<file path="src/rtl/rename_pkg.sv">
`default_nettype none
// +------------------------------------------------------------------+
// | Module      : rename_pkg                                         |
// | Description : Shared sizes, register/checkpoint ids and the      |
// |               registered rename result bundle.                   |
// | Revision    : 1.0                                                |
// +------------------------------------------------------------------+
package rename_pkg;

   localparam int ARCH_REGS_DEF = 32;
   localparam int PHYS_REGS_DEF = 64;
   localparam int CKPTS_DEF     = 4;

   typedef logic [$clog2(PHYS_REGS_DEF)-1:0] PhysReg_t;
   typedef logic [$clog2(CKPTS_DEF)-1:0]     CkptId_t;

   typedef struct packed {
      logic     valid;
      PhysReg_t rs_phys;
      PhysReg_t rt_phys;
      PhysReg_t rd_phys;
      PhysReg_t old_phys;
      logic     rs_busy;
      logic     rt_busy;
      CkptId_t  ckpt_id;
   } RenameOut_t;

endpackage
`default_nettype wire

</file>
<file path="src/rtl/rename_free_list.sv">
`default_nettype none
// +------------------------------------------------------------------+
// | Module      : rename_free_list                                   |
// | Description : Circular free physical register list with a wrap   |
// |               bit on each pointer and head-pointer restore.      |
// | Revision    : 1.0                                                |
// +------------------------------------------------------------------+
module rename_free_list
   import rename_pkg::*;
#(
   parameter int   ARCH_REGS = ARCH_REGS_DEF,
   parameter int   PHYS_REGS = PHYS_REGS_DEF,
   localparam int  C_DEPTH   = PHYS_REGS - ARCH_REGS,
   localparam int  C_IDX_W   = $clog2(C_DEPTH),
   localparam int  C_PTR_W   = C_IDX_W + 1
)(
   input  logic               clk,
   input  logic               rst_n,
   input  logic               pop_i,
   output PhysReg_t           head_data_o,
   input  logic               push_i,
   input  PhysReg_t           push_data_i,
   output logic [C_PTR_W-1:0] rd_ptr_next_o,
   input  logic               restore_i,
   input  logic [C_PTR_W-1:0] restore_ptr_i,
   output logic               empty_o
);

   PhysReg_t           mem_q [C_DEPTH];
   logic [C_PTR_W-1:0] head_q;
   logic [C_PTR_W-1:0] tail_q;

   function automatic logic [C_PTR_W-1:0] ptr_inc(input logic [C_PTR_W-1:0] p);
      if (p[C_IDX_W-1:0] == C_IDX_W'(C_DEPTH - 1))
         return {~p[C_PTR_W-1], {C_IDX_W{1'b0}}};
      return {p[C_PTR_W-1], p[C_IDX_W-1:0] + 1'b1};
   endfunction

   assign empty_o       = (head_q == tail_q);
   assign head_data_o   = mem_q[head_q[C_IDX_W-1:0]];
   assign rd_ptr_next_o = pop_i ? ptr_inc(head_q) : head_q;

   always_ff @(posedge clk) begin
      if (!rst_n) begin
         for (int i = 0; i < C_DEPTH; i++)
            mem_q[i] <= PhysReg_t'(ARCH_REGS + i);
         head_q <= '0;
         // Full list: tail sits one lap ahead of head.
         tail_q <= {1'b1, {C_IDX_W{1'b0}}};
      end else begin
         if (push_i) begin
            mem_q[tail_q[C_IDX_W-1:0]] <= push_data_i;
            tail_q                     <= ptr_inc(tail_q);
         end
         if (restore_i)
            head_q <= restore_ptr_i;
         else if (pop_i)
            head_q <= ptr_inc(head_q);
      end
   end

endmodule
`default_nettype wire

</file>
<file path="src/rtl/rename_ckpt_unit.sv">
`default_nettype none
// +------------------------------------------------------------------+
// | Module      : rename_ckpt_unit                                   |
// | Description : Register rename with busy table and age-ordered    |
// |               branch checkpoints. Option: RENAME_WB_BYPASS_EN.   |
// | Revision    : 1.0                                                |
// +------------------------------------------------------------------+
module rename_ckpt_unit
   import rename_pkg::*;
#(
   parameter int  ARCH_REGS = ARCH_REGS_DEF,
   parameter int  PHYS_REGS = PHYS_REGS_DEF,
   parameter int  CKPTS     = CKPTS_DEF,
   localparam int C_AW      = $clog2(ARCH_REGS),
   localparam int C_PW      = $clog2(PHYS_REGS),
   localparam int C_CW      = $clog2(CKPTS),
   localparam int C_FL_PTR_W = $clog2(PHYS_REGS - ARCH_REGS) + 1
)(
   input  logic            clk,
   input  logic            rst_n,
   input  logic            ren_valid,
   output logic            ren_ready,
   input  logic [C_AW-1:0] ren_rs,
   input  logic [C_AW-1:0] ren_rt,
   input  logic            ren_uses_rw,
   input  logic [C_AW-1:0] ren_rw,
   input  logic            ren_is_branch,
   output logic            out_valid,
   output logic [C_PW-1:0] out_rs_phys,
   output logic [C_PW-1:0] out_rt_phys,
   output logic [C_PW-1:0] out_rd_phys,
   output logic [C_PW-1:0] out_old_phys,
   output logic            out_rs_busy,
   output logic            out_rt_busy,
   output logic [C_CW-1:0] out_ckpt_id,
   input  logic            wb_valid,
   input  logic [C_PW-1:0] wb_phys,
   input  logic            commit_valid,
   input  logic [C_PW-1:0] commit_old_phys,
   input  logic            recover_valid,
   input  logic [C_CW-1:0] recover_ckpt,
   input  logic            release_valid,
   input  logic [C_CW-1:0] release_ckpt
);

   PhysReg_t               map_q [ARCH_REGS];
   PhysReg_t               map_d [ARCH_REGS];
   logic [PHYS_REGS-1:0]   busy_q, busy_d;
   logic [CKPTS-1:0]       ckpt_valid_q, ckpt_valid_d;
   // younger_q[i][j] set when checkpoint j was taken while i was live
   logic [CKPTS-1:0]       younger_q [CKPTS];
   PhysReg_t               ckpt_map_q [CKPTS][ARCH_REGS];
   logic [C_FL_PTR_W-1:0]  ckpt_ptr_q [CKPTS];
   RenameOut_t             out_q;

   logic                   w_fl_empty;
   PhysReg_t               w_fl_head;
   logic [C_FL_PTR_W-1:0]  w_fl_ptr_next;
   logic                   w_ckpt_free;
   CkptId_t                w_free_id;
   logic                   w_accept, w_alloc, w_branch;
   PhysReg_t               w_rs_phys, w_rt_phys, w_cur_rw;
   logic                   w_rs_busy, w_rt_busy;

   rename_free_list #(
      .ARCH_REGS (ARCH_REGS),
      .PHYS_REGS (PHYS_REGS)
   ) u_free_list (
      .clk           (clk),
      .rst_n         (rst_n),
      .pop_i         (w_alloc),
      .head_data_o   (w_fl_head),
      .push_i        (commit_valid),
      .push_data_i   (commit_old_phys),
      .rd_ptr_next_o (w_fl_ptr_next),
      .restore_i     (recover_valid),
      .restore_ptr_i (ckpt_ptr_q[recover_ckpt]),
      .empty_o       (w_fl_empty)
   );

   always_comb begin
      w_ckpt_free = 1'b0;
      w_free_id   = '0;
      for (int i = CKPTS - 1; i >= 0; i--) begin
         if (!ckpt_valid_q[i]) begin
            w_ckpt_free = 1'b1;
            w_free_id   = CkptId_t'(i);
         end
      end
   end

   assign ren_ready = !w_fl_empty && (!ren_is_branch || w_ckpt_free) && !recover_valid;
   assign w_accept  = ren_valid && ren_ready;
   assign w_alloc   = w_accept && ren_uses_rw && (ren_rw != '0);
   assign w_branch  = w_accept && ren_is_branch;

   assign w_rs_phys = map_q[ren_rs];
   assign w_rt_phys = map_q[ren_rt];
   assign w_cur_rw  = map_q[ren_rw];

`ifdef RENAME_WB_BYPASS_EN
   assign w_rs_busy = busy_q[w_rs_phys] && !(wb_valid && (wb_phys == w_rs_phys));
   assign w_rt_busy = busy_q[w_rt_phys] && !(wb_valid && (wb_phys == w_rt_phys));
`else
   assign w_rs_busy = busy_q[w_rs_phys];
   assign w_rt_busy = busy_q[w_rt_phys];
`endif

   always_comb begin
      for (int i = 0; i < ARCH_REGS; i++)
         map_d[i] = map_q[i];
      if (recover_valid) begin
         for (int i = 0; i < ARCH_REGS; i++)
            map_d[i] = ckpt_map_q[recover_ckpt][i];
      end else if (w_alloc) begin
         map_d[ren_rw] = w_fl_head;
      end
   end

   // A set from allocation overrides a same-cycle writeback clear.
   always_comb begin
      busy_d = busy_q;
      if (wb_valid)
         busy_d[wb_phys] = 1'b0;
      if (w_alloc)
         busy_d[w_fl_head] = 1'b1;
   end

   always_comb begin
      ckpt_valid_d = ckpt_valid_q;
      if (release_valid)
         ckpt_valid_d[release_ckpt] = 1'b0;
      if (recover_valid)
         ckpt_valid_d = ckpt_valid_d & ~(younger_q[recover_ckpt] | (CKPTS'(1) << recover_ckpt));
      if (w_branch)
         ckpt_valid_d[w_free_id] = 1'b1;
   end

   always_ff @(posedge clk) begin
      if (!rst_n) begin
         for (int i = 0; i < ARCH_REGS; i++)
            map_q[i] <= PhysReg_t'(i);
         for (int i = 0; i < CKPTS; i++)
            younger_q[i] <= '0;
         busy_q       <= '0;
         ckpt_valid_q <= '0;
         out_q        <= '0;
      end else begin
         for (int i = 0; i < ARCH_REGS; i++)
            map_q[i] <= map_d[i];
         busy_q       <= busy_d;
         ckpt_valid_q <= ckpt_valid_d;
         if (w_branch) begin
            younger_q[w_free_id] <= '0;
            for (int j = 0; j < CKPTS; j++)
               if (CkptId_t'(j) != w_free_id)
                  younger_q[j][w_free_id] <= ckpt_valid_q[j];
         end
         out_q.valid <= w_accept;
         if (w_accept) begin
            out_q.rs_phys  <= w_rs_phys;
            out_q.rt_phys  <= w_rt_phys;
            out_q.rd_phys  <= w_alloc ? w_fl_head : w_cur_rw;
            out_q.old_phys <= w_cur_rw;
            out_q.rs_busy  <= w_rs_busy;
            out_q.rt_busy  <= w_rt_busy;
            out_q.ckpt_id  <= ren_is_branch ? w_free_id : '0;
         end
      end
   end

   // Snapshot holds the map after the branch's own destination update.
   always_ff @(posedge clk) begin
      if (w_branch) begin
         for (int i = 0; i < ARCH_REGS; i++)
            ckpt_map_q[w_free_id][i] <= map_d[i];
         ckpt_ptr_q[w_free_id] <= w_fl_ptr_next;
      end
   end

   assign out_valid    = out_q.valid;
   assign out_rs_phys  = out_q.rs_phys;
   assign out_rt_phys  = out_q.rt_phys;
   assign out_rd_phys  = out_q.rd_phys;
   assign out_old_phys = out_q.old_phys;
   assign out_rs_busy  = out_q.rs_busy;
   assign out_rt_busy  = out_q.rt_busy;
   assign out_ckpt_id  = out_q.ckpt_id;

endmodule
`default_nettype wire

</file>
<file path="config.mk">
export PLATFORM = ihp-sg13g2
export DESIGN_NAME = rename_ckpt_unit
export DESIGN_NICKNAME = d
export VERILOG_FILES = /design/src/rtl/rename_pkg.sv /design/src/rtl/rename_free_list.sv /design/src/rtl/rename_ckpt_unit.sv
export SDC_FILE = /design/constraint.sdc
export NUM_CORES = 2
export LEC_CHECK = 0
export BUFFER_PORTS_ARGS = -buffer_cell sg13g2_buf_2
export CORE_ASPECT_RATIO = 2
export CORE_MARGIN = 25
export CORE_UTILIZATION = 56
export DETAILED_ROUTE_END_ITERATION = 10
export PLACE_DENSITY = 0.86
export SKIP_CTS_REPAIR_TIMING = 1
export SLEW_MARGIN = 30
export SYNTH_ARGS = -nofsm -noshare
export SYNTH_HDL_FRONTEND = slang
export SYNTH_HIERARCHICAL = 1
export SYNTH_SLANG_ARGS = --single-unit
export TNS_END_PERCENT = 10
</file>
<file path="constraint.sdc">
create_clock -name clk -period 2.1 [get_ports clk]
set_input_delay 0.105 -clock clk [delete_from_list [all_inputs] [get_ports clk]]
set_output_delay 0.105 -clock clk [all_outputs]
set_load 0.02 [all_outputs]
</file>
<file path="ihp-sg13g2_excerpts/config.mk">
# Some lines of ihp-sg13g2/config.mk
# The design's config.mk overrides what is set with ?=.
export DONT_USE_CELLS += \
sg13g2_lgcp_1 \
sg13g2_sighold \
sg13g2_slgcp_1 \
sg13g2_dfrbp_2
export IO_PLACER_V ?= Metal2
export IO_PLACER_H ?= Metal3
export MIN_ROUTING_LAYER    ?= Metal2
export MAX_ROUTING_LAYER    ?= Metal5
</file>
<file path="ihp-sg13g2_excerpts/tech.lef">
# Some lines of ihp-sg13g2/lef/sg13g2_tech.lef
LAYER Metal1
  TYPE ROUTING ;
  DIRECTION HORIZONTAL ;
  PITCH 0.42 ;
  WIDTH 0.16 ;
END Metal1
LAYER Metal2
  TYPE ROUTING ;
  DIRECTION VERTICAL ;
  PITCH 0.48 ;
  WIDTH 0.20 ;
END Metal2
LAYER Metal3
  TYPE ROUTING ;
  DIRECTION HORIZONTAL ;
  PITCH 0.42 ;
  WIDTH 0.20 ;
END Metal3
LAYER Metal4
  TYPE ROUTING ;
  DIRECTION VERTICAL ;
  PITCH 0.48 ;
  WIDTH 0.20 ;
END Metal4
LAYER Metal5
  TYPE ROUTING ;
  DIRECTION HORIZONTAL ;
  PITCH 0.42 ;
  WIDTH 0.20 ;
END Metal5
# Some lines of ihp-sg13g2/lef/sg13g2_stdcell.lef
SITE CoreSite
  CLASS CORE ;
  SIZE 0.48 BY 3.78 ;
END CoreSite
</file>
<file path="ihp-sg13g2_excerpts/setRC.tcl">
# Some lines of ihp-sg13g2/setRC.tcl
# Resistance in kohm and capacitance in pF, per um of wire. Final timing uses extracted values instead.
set_layer_rc -layer Metal2 -resistance 2.53519E-03 -capacitance 1.69121E-04
set_layer_rc -layer Metal3 -resistance 1.54329E-03 -capacitance 1.82832E-04
set_layer_rc -layer Metal4 -resistance 6.31424E-04 -capacitance 1.66454E-04
set_layer_rc -layer Metal5 -resistance 6.84051E-04 -capacitance 8.57431E-05
set_wire_rc -signal -resistance 2.07259E-03 -capacitance 1.73072E-04
set_wire_rc -clock -resistance 2.48603E-03 -capacitance 1.44812E-04
</file>
<file path="ihp-sg13g2_excerpts/cells.lib">
/* Parts of the Liberty data used for synthesis and timing (excerpt, values as in the source). It
   holds, for a selection of cell families, the type with the most total area after synthesis. Some
   cells of the worst setup path after layout are included. Some of that path's arcs have their
   delay table, in full. The other tables are samples, cut to their first index points. Everything
   else is left out. */
/* ihp-sg13g2/lib/sg13g2_stdcell_typ_1p20V_25C.lib */
library (sg13g2_stdcell_typ_1p20V_25C) {
  delay_model : table_lookup;
  capacitive_load_unit (1,pf);
  leakage_power_unit : "1pW";
  time_unit : "1ns";
  voltage_unit : "1V";
  nom_temperature : 25;
  nom_voltage : 1.2;
  operating_conditions (sg13g2_stdcell_typ_1p20V_25C) {
    process : 1;
    temperature : 25;
    voltage : 1.2;
  }
  lu_table_template (TIMING_DELAY_7x7ds1) {
    variable_1 : input_net_transition;
    variable_2 : total_output_net_capacitance;
  }
  power_lut_template (passive_POWER_7x1ds1) {
    variable_1 : input_transition_time;
  }
  cell (sg13g2_and2_2) {
    area : 10.8864;
    pin (X) {
      direction : "output";
      function : "(A*B)";
      timing () {
        related_pin : "A";
        timing_sense : positive_unate;
        timing_type : combinational;
        cell_rise (TIMING_DELAY_7x7ds1) {
          index_1 ("0.0186, 0.0966, 0.174, 0.3294, 0.6408, 1.263, 2.5074");
          index_2 ("0.001, 0.0468, 0.078, 0.1296, 0.216, 0.36, 0.6");
          values ( \
            "0.0820807, 0.159907, 0.203916, 0.275894, 0.395791, 0.595289, 0.927413", \
            "0.118442, 0.19711, 0.241118, 0.313148, 0.432952, 0.632504, 0.964502", \
            "0.144467, 0.225039, 0.269157, 0.341088, 0.460988, 0.660486, 0.993144", \
            "0.182449, 0.26686, 0.310517, 0.38244, 0.502466, 0.701372, 1.03367", \
            "0.23521, 0.328383, 0.37218, 0.443671, 0.562209, 0.760825, 1.09278", \
            "0.306442, 0.415833, 0.461847, 0.532135, 0.650169, 0.848118, 1.17892", \
            "0.401213, 0.535841, 0.585831, 0.658504, 0.77806, 0.974555, 1.30447" \
          );
        }
      }
    }
    pin (A) {
      direction : "input";
      capacitance : 0.00253864;
    }
    pin (B) {
      direction : "input";
      capacitance : 0.00255322;
    }
  }
  cell (sg13g2_dfrbpq_1) {
    area : 48.9888;
    cell_leakage_power : 510.516;
    pin (Q) {
      direction : "output";
      function : "IQ";
    }
    pin (CLK) {
      direction : "input";
      capacitance : 0.00276968;
      internal_power () {
        rise_power (passive_POWER_7x1ds1) {
          index_1 ("0.0186, 0.0966");
          values ( \
            "0.0110468, 0.0106605" \
          );
        }
      }
    }
    pin (D) {
      direction : "input";
      capacitance : 0.00141962;
    }
    pin (RESET_B) {
      direction : "input";
      capacitance : 0.00508666;
    }
    ff (IQ,IQN) {
      clear : "RESET_B'";
      clocked_on : "CLK";
      next_state : "D";
    }
  }
  cell (sg13g2_mux4_1) {
    area : 38.1024;
    cell_leakage_power : 464.975;
    pin (X) {
      direction : "output";
      function : "(A0*(!S0*!S1))+(A1*(S0*!S1))+(A2*(!S0*S1))+(A3*(S0*S1))";
    }
    pin (A0) {
      direction : "input";
      capacitance : 0.0027824;
    }
    pin (A1) {
      direction : "input";
      capacitance : 0.00275974;
    }
    pin (A2) {
      direction : "input";
      capacitance : 0.00278105;
    }
    pin (A3) {
      direction : "input";
      capacitance : 0.00284281;
    }
    pin (S0) {
      direction : "input";
      capacitance : 0.00824878;
    }
    pin (S1) {
      direction : "input";
      capacitance : 0.00501805;
    }
  }
  cell (sg13g2_nand3b_1) {
    area : 12.7008;
    pin (Y) {
      direction : "output";
      function : "!(!A_N*B*C)";
      timing () {
        related_pin : "B";
        timing_sense : negative_unate;
        timing_type : combinational;
        cell_fall (TIMING_DELAY_7x7ds1) {
          index_1 ("0.0186, 0.0966, 0.174, 0.3294, 0.6408, 1.263, 2.5074");
          index_2 ("0.001, 0.0234, 0.039, 0.0648, 0.108, 0.18, 0.3");
          values ( \
            "0.0562315, 0.19242, 0.285745, 0.439816, 0.697499, 1.12695, 1.84265", \
            "0.0810279, 0.225939, 0.319727, 0.47418, 0.73225, 1.16213, 1.87851", \
            "0.0980159, 0.25704, 0.352557, 0.507577, 0.765987, 1.19567, 1.91296", \
            "0.121287, 0.31072, 0.413477, 0.572987, 0.832639, 1.26295, 1.97972", \
            "0.153734, 0.397579, 0.516569, 0.692803, 0.964421, 1.39853, 2.11516", \
            "0.200712, 0.527741, 0.677613, 0.888549, 1.195, 1.65775, 2.38904", \
            "0.271947, 0.712413, 0.913553, 1.18291, 1.56147, 2.09513, 2.89043" \
          );
        }
      }
    }
    pin (A_N) {
      direction : "input";
      capacitance : 0.00222256;
    }
    pin (B) {
      direction : "input";
      capacitance : 0.00297309;
    }
    pin (C) {
      direction : "input";
      capacitance : 0.00298984;
    }
  }
  cell (sg13g2_nor3_2) {
    area : 16.3296;
    pin (Y) {
      direction : "output";
      function : "!(A+B+C)";
      timing () {
        related_pin : "A";
        timing_sense : negative_unate;
        timing_type : combinational;
        cell_fall (TIMING_DELAY_7x7ds1) {
          index_1 ("0.0186, 0.0966, 0.174, 0.3294, 0.6408, 1.263, 2.5074");
          index_2 ("0.001, 0.0468, 0.078, 0.1296, 0.216, 0.36, 0.6");
          values ( \
            "0.0262725, 0.0810748, 0.116136, 0.173623, 0.269644, 0.42869, 0.693746", \
            "0.0566135, 0.128272, 0.165481, 0.22373, 0.319471, 0.478643, 0.74375", \
            "0.0743555, 0.164919, 0.207855, 0.270521, 0.368586, 0.527861, 0.792652", \
            "0.0987933, 0.220839, 0.274707, 0.350323, 0.459083, 0.62431, 0.890151", \
            "0.131998, 0.302776, 0.376038, 0.474456, 0.609862, 0.800712, 1.08347", \
            "0.173993, 0.417637, 0.521407, 0.656807, 0.839378, 1.0822, 1.41932", \
            "0.224347, 0.56549, 0.717142, 0.913593, 1.16654, 1.502, 1.94158" \
          );
        }
      }
    }
    pin (A) {
      direction : "input";
      capacitance : 0.00575969;
    }
    pin (B) {
      direction : "input";
      capacitance : 0.0057518;
    }
    pin (C) {
      direction : "input";
      capacitance : 0.00557185;
    }
  }
  cell (sg13g2_o21ai_1) {
    area : 9.072;
    cell_leakage_power : 126.64;
    pin (Y) {
      direction : "output";
      function : "!((A1+A2)*B1)";
    }
    pin (A1) {
      direction : "input";
      capacitance : 0.00337155;
    }
    pin (A2) {
      direction : "input";
      capacitance : 0.0033406;
    }
    pin (B1) {
      direction : "input";
      capacitance : 0.00320963;
    }
  }
}
</file>
; Word level (Yosys, flattened, before mapping)
; Memory sizes are Yosys's and may differ from the RTL's. A register that Yosys moved wholly into a read port is not among the register bits.
; Index checks and enable logic that the tools add are counted.
[totals]
register_bits = 109
latchBits = 0
mem_bits_rw = 1192
mem_bits_ro = 0
output_inout_bits = 30
word_cells = 247
memories = 5
[mem_list]
columns = name, depth, width, read_ports, rd_clocked_by_memory_dff, write_ports, line_no
row1 = ckpt_map_q, 4, 192, 1, 0, 1, rename_ckpt_unit.sv:52  ; PhysReg_t ckpt_map_q [CKPTS][ARCH_REGS];
row2 = map_q, 32, 6, 35, 0, 32, rename_ckpt_unit.sv:46  ; PhysReg_t map_q [ARCH_REGS];
row3 = u_free_list.mem_q, 32, 6, 1, 1, 32, rename_free_list.sv:29  ; PhysReg_t mem_q [C_DEPTH];
row4 = ckpt_ptr_q, 4, 6, 1, 0, 1, rename_ckpt_unit.sv:53  ; logic [C_FL_PTR_W-1:0] ckpt_ptr_q [CKPTS];
row5 = younger_q, 4, 4, 1, 0, 5, rename_ckpt_unit.sv:51  ; logic [CKPTS-1:0] younger_q [CKPTS];
[classes]
n_addsub = 2
mul = 0
div = 0
magnitude_cmp = 12
eq_ne = 6
n_shift = 1
n_mux = 125
bitwise_logic = 60
reduce_logical = 22
[ops]
columns = operator, n
row1 = two-way mux 192 bit, 2
row2 = two-way mux 6 bit, 42
row3 = bitwise mux 192 bit, 1
row4 = two-way mux 64 bit, 2
row5 = AND 64 bit, 1
row6 = inverter 64 bit, 1
row7 = OR 64 bit, 1
row8 = two-way mux 1 bit, 55
row9 = OR 1 bit, 48
row10 = demux 6 bit (select 5 bit), 1
row11 = < comparator 6 x 7 -> 1 bit (second input constant), 4
row12 = two-way mux 4 bit, 7
row13 = two-way mux 5 bit, 4
row14 = binary-select mux 1 bit (select 6 bit), 2
row15 = demux 1 bit (select 6 bit), 2
row16 = greater-or-equal comparator 6 x 1 -> 1 bit (second input constant), 2
row17 = logical AND 1 bit, 11
row18 = adder 5 x 1 -> 5 bit (second input constant), 2
row19 = equality test 5 bit (second input constant), 2
row20 = two-way mux 2 bit, 5
row21 = AND 4 bit, 2
row22 = inverter 4 bit, 2
row23 = OR 4 bit, 2
row24 = equality test 6 bit, 1
row25 = other kinds (16), 26

; Logic depth before layout (Yosys ltp)
[depth]
word_depth = 18
mapped_depth = 20

; By module
; Netlist, hierarchy kept.
[modules_own_cells]
columns = module, n_inst, cells_per_inst, area_per_inst_um2
row1 = rename_ckpt_unit, 1, 5011, 102537.5
row2 = rename_free_list, 1, 1002, 19302.9

; Worst setup path before layout
; OpenSTA, ideal clock, no wires.
[synth_timing]
kind = register -> register
start = register u_free_list.tail_q[4]
end = memory ckpt_map_q[2][180] in the netlist's numbering
arrival_time_ps = 2005
path_slack_ps = -29
stages_incl_launch_ff = 20
synth_period_minus_slack_ps = 2129
cell_sequence = dfrbpq_1 > buf_2 > buf_2 > xor2_1 > nor3_1 > or2_1 > buf_4 > a21oi_2 > and2_1 > buf_8 > and2_1 > buf_2 > nand3b_1 > buf_4 > nor4_2 > buf_8 > mux2_1 > o21ai_1 > buf_4 > o21ai_1
[synth_between]
elab_chain_cells = 9
[synth_lines]
columns = item, line_no
row1 = "start, declared", rename_free_list.sv:31  ; logic [C_PTR_W-1:0] tail_q;
row2 = "start signal, assigned", rename_free_list.sv:49  ; tail_q <= {1'b1, {C_IDX_W{1'b0}}};
row3 = "start signal, assigned", rename_free_list.sv:53  ; tail_q <= ptr_inc(tail_q);
row4 = equality test 6 bit (*), rename_free_list.sv:39  ; assign empty_o = (head_q == tail_q);
row5 = via w_fl_empty, rename_ckpt_unit.sv:56  ; logic w_fl_empty;
row6 = logical NOT 1 bit (*), rename_ckpt_unit.sv:92  ; assign ren_ready = !w_fl_empty && (!ren_is_branch || w_ckpt_free) && !recover_valid;
row7 = logical AND 1 bit (*) (2 in a row), rename_ckpt_unit.sv:92
row8 = via ren_ready, rename_ckpt_unit.sv:22  ; output logic ren_ready,
row9 = logical AND 1 bit (*), rename_ckpt_unit.sv:93  ; assign w_accept = ren_valid && ren_ready;
row10 = logical AND 1 bit (2 in a row), rename_ckpt_unit.sv:94  ; assign w_alloc = w_accept && ren_uses_rw && (ren_rw != '0);
row11 = two-way mux 192 bit, rename_ckpt_unit.sv:115  ; end else if (w_alloc) begin
row12 = two-way mux 192 bit, rename_ckpt_unit.sv:112  ; if (recover_valid) begin
row13 = "end, declared", rename_ckpt_unit.sv:52
; Mark *: on every way through the listed nets, which the timed path passes. The rest lies on a longest branch.

; Worst setup path after layout
[layout_timing]
start = register u_free_list.head_q[4]
end = memory ckpt_map_q[1][34] in the netlist's numbering
[layout_between]
elab_chain_cells = 9
[layout_lines]
columns = item, line_no
row1 = "start, declared", rename_free_list.sv:30  ; logic [C_PTR_W-1:0] head_q;
row2 = "start signal, assigned", rename_free_list.sv:56  ; head_q <= restore_ptr_i;
row3 = "start signal, assigned", rename_free_list.sv:58  ; head_q <= ptr_inc(head_q);
row4 = equality test 6 bit (*), rename_free_list.sv:39
row5 = via w_fl_empty, rename_ckpt_unit.sv:56
row6 = logical NOT 1 bit (*), rename_ckpt_unit.sv:92
row7 = logical AND 1 bit (*) (2 in a row), rename_ckpt_unit.sv:92
row8 = logical AND 1 bit (*), rename_ckpt_unit.sv:93
row9 = logical AND 1 bit (2 in a row), rename_ckpt_unit.sv:94
row10 = two-way mux 192 bit, rename_ckpt_unit.sv:115
row11 = two-way mux 192 bit, rename_ckpt_unit.sv:112
; Marks and branches as above.

; Use of the excerpt's cells after synthesis
[synth_cells_by_type]
columns = cell_type, n, area_um2
row1 = dfrbpq_1, 1302, 63783.4
row2 = mux4_1, 412, 15698.2
row3 = o21ai_1, 839, 7611.4
row4 = nor3_2, 7, 114.3
row5 = nand3b_1, 8, 101.6
row6 = other types (33), 3445, 34531.5
row7 = total, 6013, 121840.4

; Cell delays on the worst setup path of the routed design
; Loads are pin plus wire capacitance. Wire resistance can move a delay away from a plain table lookup.
[layout_launch]
kind = register -> register
launch_clk_at_ns = 0.4216
[layout_arcs]
columns = cell_type, arc, edges, input_wire_delay_ns, input_slew_ns, load_cap_pF, cell_delay_ns, out_arrival_ns
row1 = dfrbpq_1, CLK->Q, rise->rise, 0.0000, 0.0253, 0.0239, 0.2262, 0.6478
row2 = xor2_1, A->X, rise->rise, 0.0001, 0.1031, 0.0118, 0.1752, 0.8231
row3 = nor3_2, A->Y, rise->fall, 0.0002, 0.1248, 0.0076, 0.0744, 0.8977
row4 = or2_1, A->X, fall->fall, 0.0001, 0.0467, 0.0154, 0.1448, 1.0426
row5 = a21oi_2, B1->Y, fall->rise, 0.0003, 0.0644, 0.0138, 0.0952, 1.1380
row6 = and2_2, A->X, rise->rise, 0.0003, 0.0855, 0.0243, 0.1530, 1.2913
row7 = and2_2, A->X, rise->rise, 0.0004, 0.0660, 0.0176, 0.1324, 1.4241
row8 = nand3b_1, B->Y, rise->fall, 0.0002, 0.0528, 0.0103, 0.1255, 1.5498
row9 = buf_8, A->X, fall->fall, 0.0001, 0.1121, 0.0748, 0.1311, 1.6810
row10 = nor2_2, B->Y, fall->rise, 0.0008, 0.0447, 0.0319, 0.1354, 1.8172
row11 = buf_8, A->X, rise->rise, 0.0003, 0.1480, 0.0608, 0.1325, 1.9500
row12 = mux2_1, S->X, rise->fall, 0.0034, 0.0471, 0.0103, 0.1782, 2.1316
row13 = o21ai_1, A2->Y, fall->rise, 0.0002, 0.0555, 0.0120, 0.1510, 2.2828
row14 = buf_2, A->X, rise->rise, 0.0002, 0.1611, 0.0350, 0.1669, 2.4500
row15 = buf_1, A->X, rise->rise, 0.0011, 0.0831, 0.0150, 0.1182, 2.5694
row16 = o21ai_1, A2->Y, rise->fall, 0.0004, 0.0698, 0.0051, 0.0732, 2.6430
[layout_capture]
arrival_time_ns = 2.6430
required_ns = 2.3890
path_slack_ns = -0.2540

==> flow_summary.json <==
{
  "netlist_area_um2": 122000,
  "fp.dieH_um": 710,
  "wl_um": 336000,
  "vias_per_cell": 7.47,
  "n_antenna_cell": 0,
  "ios": 70,
  "synth_warnings": 4,
  "peakVddDrop_v": 0.00951,
  "antenna_found_initial": 1,
  "arrival_ps": 2640,
  "grt_max_degree": 17,
  "top_layer_used": "Metal5",
  "vias": 59600,
  "grt_pass1_wl_um": 443000,
  "timing.final.crit_period_ps": 2350,
  "root_buffer": "buf_16",
  "place.gp.congestion": 0.593,
  "cp_cell_sequence": "xor2_1, nor3_2, or2_1, a21oi_2, and2_2, and2_2, nand3b_1, buf_8, nor2_2, buf_8, mux2_1, o21ai_1, buf_2, buf_1, o21ai_1",
  "hold_class": "input port to register",
  "synth-simple-area-share_pct": 12.1,
  "rr_worst_depth": 15,
  "fill_cells": 8384,
  "violations": "fanout limit, setup timing",
  "fin_crit_sh_pct": 112,
  "path_class": "register to register",
  "grt-ovfl-total": 0,
  "cap_violations": 0,
  "wl_metal2_um": 161000,
  "cts_buffer_depth": 4,
  "dpl.hpwl_um": 226000,
  "grt_pass1_vias": 53200,
  "whs_path_depth": 4,
  "crit_slowest_cell": "dfrbpq_1",
  "synth_flop_cell": "dfrbpq_1",
  "drt_iter0_markers": 7302,
  "start_kind": "register",
  "syn_avg_cell_area_um2": 20.3,
  "timing.fmax_mhz": 425,
  "grt_usage_pct": 14.5,
  "rows": 174,
  "powerDensity_nw_per_um2": 439,
  "setup_violations": 583,
  "synth_compound_area_share_pct": 8.52,
  "clk_pin_slew_ps": 30,
  "core_area_um2": 217000,
  "multiInputGateArea_um2": 50600,
  "skew_ps": 44.1,
  "worst-path-buf-inv": 4,
  "start_util_pct": 56.3,
  "drc": 0,
  "cts_max_level": 5,
  "end_kind": "register",
  "final-seq-area_um2": 63800,
  "drt-pass1-iter-count": 5,
  "critPathRequiredTime_ps": 2390,
  "fin_cells": 7983,
  "metal4_wirelength_um": 68600,
  "die_x_um": 380,
  "power_leakage_nw": 5640,
  "drv_fanout": 1,
  "cts_sinks": 1302,
  "cp_top_family": "simple AND/OR/NAND/NOR gates",
  "netlist-cell-type-count": 38,
  "synth_comb_area_leader": "multiplexers",
  "path_max_fanout": 8,
  "tightest_slew_ps": 699,
  "cts_buffers": 212,
  "fin_nets": 8021,
  "placedCellCount": 7655,
  "path_depth": 15,
  "numPortBuffers": 69,
  "cts_tree": "built",
  "slew_viol_final": 0,
  "insertion_delay_ps": 460,
  "setup_ws_ps": -254,
  "synth-xor-area-share_pct": 0.214,
  "drive_above_1_share_pct": 11.5,
  "wl_metal3_um": 105000,
  "slew_headroom_pct": 72.1,
  "nWellTaps": 0,
  "status": "finished with violations",
  "rsz0062_at_grt": "yes",
  "hold_violations": 0,
  "avgRoutedWirePerCell_um": 42.1,
  "ys_ff_latch": 1302,
  "die_area_um2": 270000,
  "synth_mux_area_share_pct": 20.5,
  "antenna_left": 0,
  "fin_hold_ws_ps": 65.1,
  "critPathMaxStageDelay_ps": 230,
  "ys_seq_area_share_pct": 52.3,
  "syn_inst": 6013,
  "synthToLayoutAreaGrowth_pct": 20.8
}
area by class of cell:
cell class / instances / share of cell area [%]
repair buffers: 1224 / 8.99
clock buffers: 215 / 6.63
multi-input cells: 3877 / 34.4
tie cells: 1302 / 6.42
flip-flops and latches: 1302 / 43.4
clock inverters: 1 / 0.00493
inverters: 62 / 0.234
cell families after synthesis:
group           Yosys count
other cells               2
flops                  1302
simple gates           1819
xor+xnor                 18
buf+inv                 832
compound gates         1119
mux                     921
final timing paths:
path	slack, ps	startpoint	end
setup / recovery	-250	u_free_list/head_q[4]	ckpt_map_q[1][34]
hold / removal	70	release_ckpt[0]	ckpt_valid_q[0]
setup reg to reg	-250	u_free_list/head_q[4]	ckpt_map_q[1][34]
hold reg to reg	280	ckpt_map_q[2][175]	ckpt_map_q[2][175]
tightest hold or removal path, stage by stage:
cell and delay (ps):
buf_2 80, o21ai_1 100, o21ai_1 70, and2_1 90
cells in the final DEF (no fill, tap or decap), types with 35 or more instances in the layout:
master | netlist | routed
nor2_1 | 255 | 228
nor3_1 | 117 | 110
mux4_1 | 412 | 412
a21oi_1 | 170 | 163
buf_2 | 183 | 341
buf_16 | 0 | 228
or2_1 | 35 | 35
tiehi | 2 | 1302
mux2_1 | 509 | 500
inv_1 | 61 | 60
nand3_1 | 55 | 55
buf_1 | 408 | 623
buf_8 | 23 | 156
nand2_1 | 913 | 906
o21ai_1 | 839 | 839
and2_1 | 78 | 76
nor2b_1 | 72 | 66
buf_4 | 156 | 79
dfrbpq_1 | 1302 | 1288
a22oi_1 | 101 | 101
nand2b_1 | 208 | 206
where the power goes:
part / total (W) / internal [W] / switching (W)
registers: 0.0360 / 0.0352 / 0.000871
clock network: 0.0229 / 0.0149 / 0.00800
logic: 0.00560 / 0.00257 / 0.00304
total: 0.0646 / 0.0526 / 0.0119
cells in the mapped netlist (72+ instances only):
master,count,area share (%)
o21ai_1,839,6.2
nand2_1,913,5.4
dfrbpq_1,1302,52
mux4_1,412,13
a22oi_1,101,0.90
buf_4,156,1.9
nor2_1,255,1.5
nor2b_1,72,0.54
buf_2,183,1.4
a21oi_1,170,1.3
and2_1,78,0.58
nor3_1,117,0.87
buf_1,408,2.4
nand2b_1,208,1.5
mux2_1,509,7.6
sequential cells by signal (all words and copies together) (netlist names), named ones only:
signal and flops:
out_rt_busy 1, busy_q 64, out_valid 1, out_rt_phys 6, out_rd_phys 6, u_free_list/head_q 6
u_free_list/mem_q 192, out_old_phys 6, ckpt_map_q 768, out_rs_busy 1, u_free_list/tail_q 6, out_rs_phys 6
out_ckpt_id 2, ckpt_valid_q 4, younger_q 12, ckpt_ptr_q 24, map_q 192
stage by stage:
step | power [W] | util, % | setup slack (ps) | setup TNS [ps] | instance area (um^2)
2_1_floorplan | 0.0395 | - | -12.3 | -218 | 131000
3_3_place_gp | 0.0409 | 62.6 | -352 | -4660 | 136000
3_5_place_dp | 0.0411 | 62.6 | -350 | -15360 | 136000
4_1_cts | 0.0636 | 67.1 | -299 | -27130 | 145000
5_1_grt | 0.0656 | 68.0 | -331 | -83410 | 147000
6_report | 0.0646 | 68.0 | -254 | -40200 | 147000
routing by layer:
layer / GRT usage, % / vias up
Metal5: 0.00381 / -
Metal4: 6.39 / 228
Metal3: 16.2 / 5739
Metal2: 38.0 / 28500
Metal1: - / 25100
(Power assumes the default switching activity.)
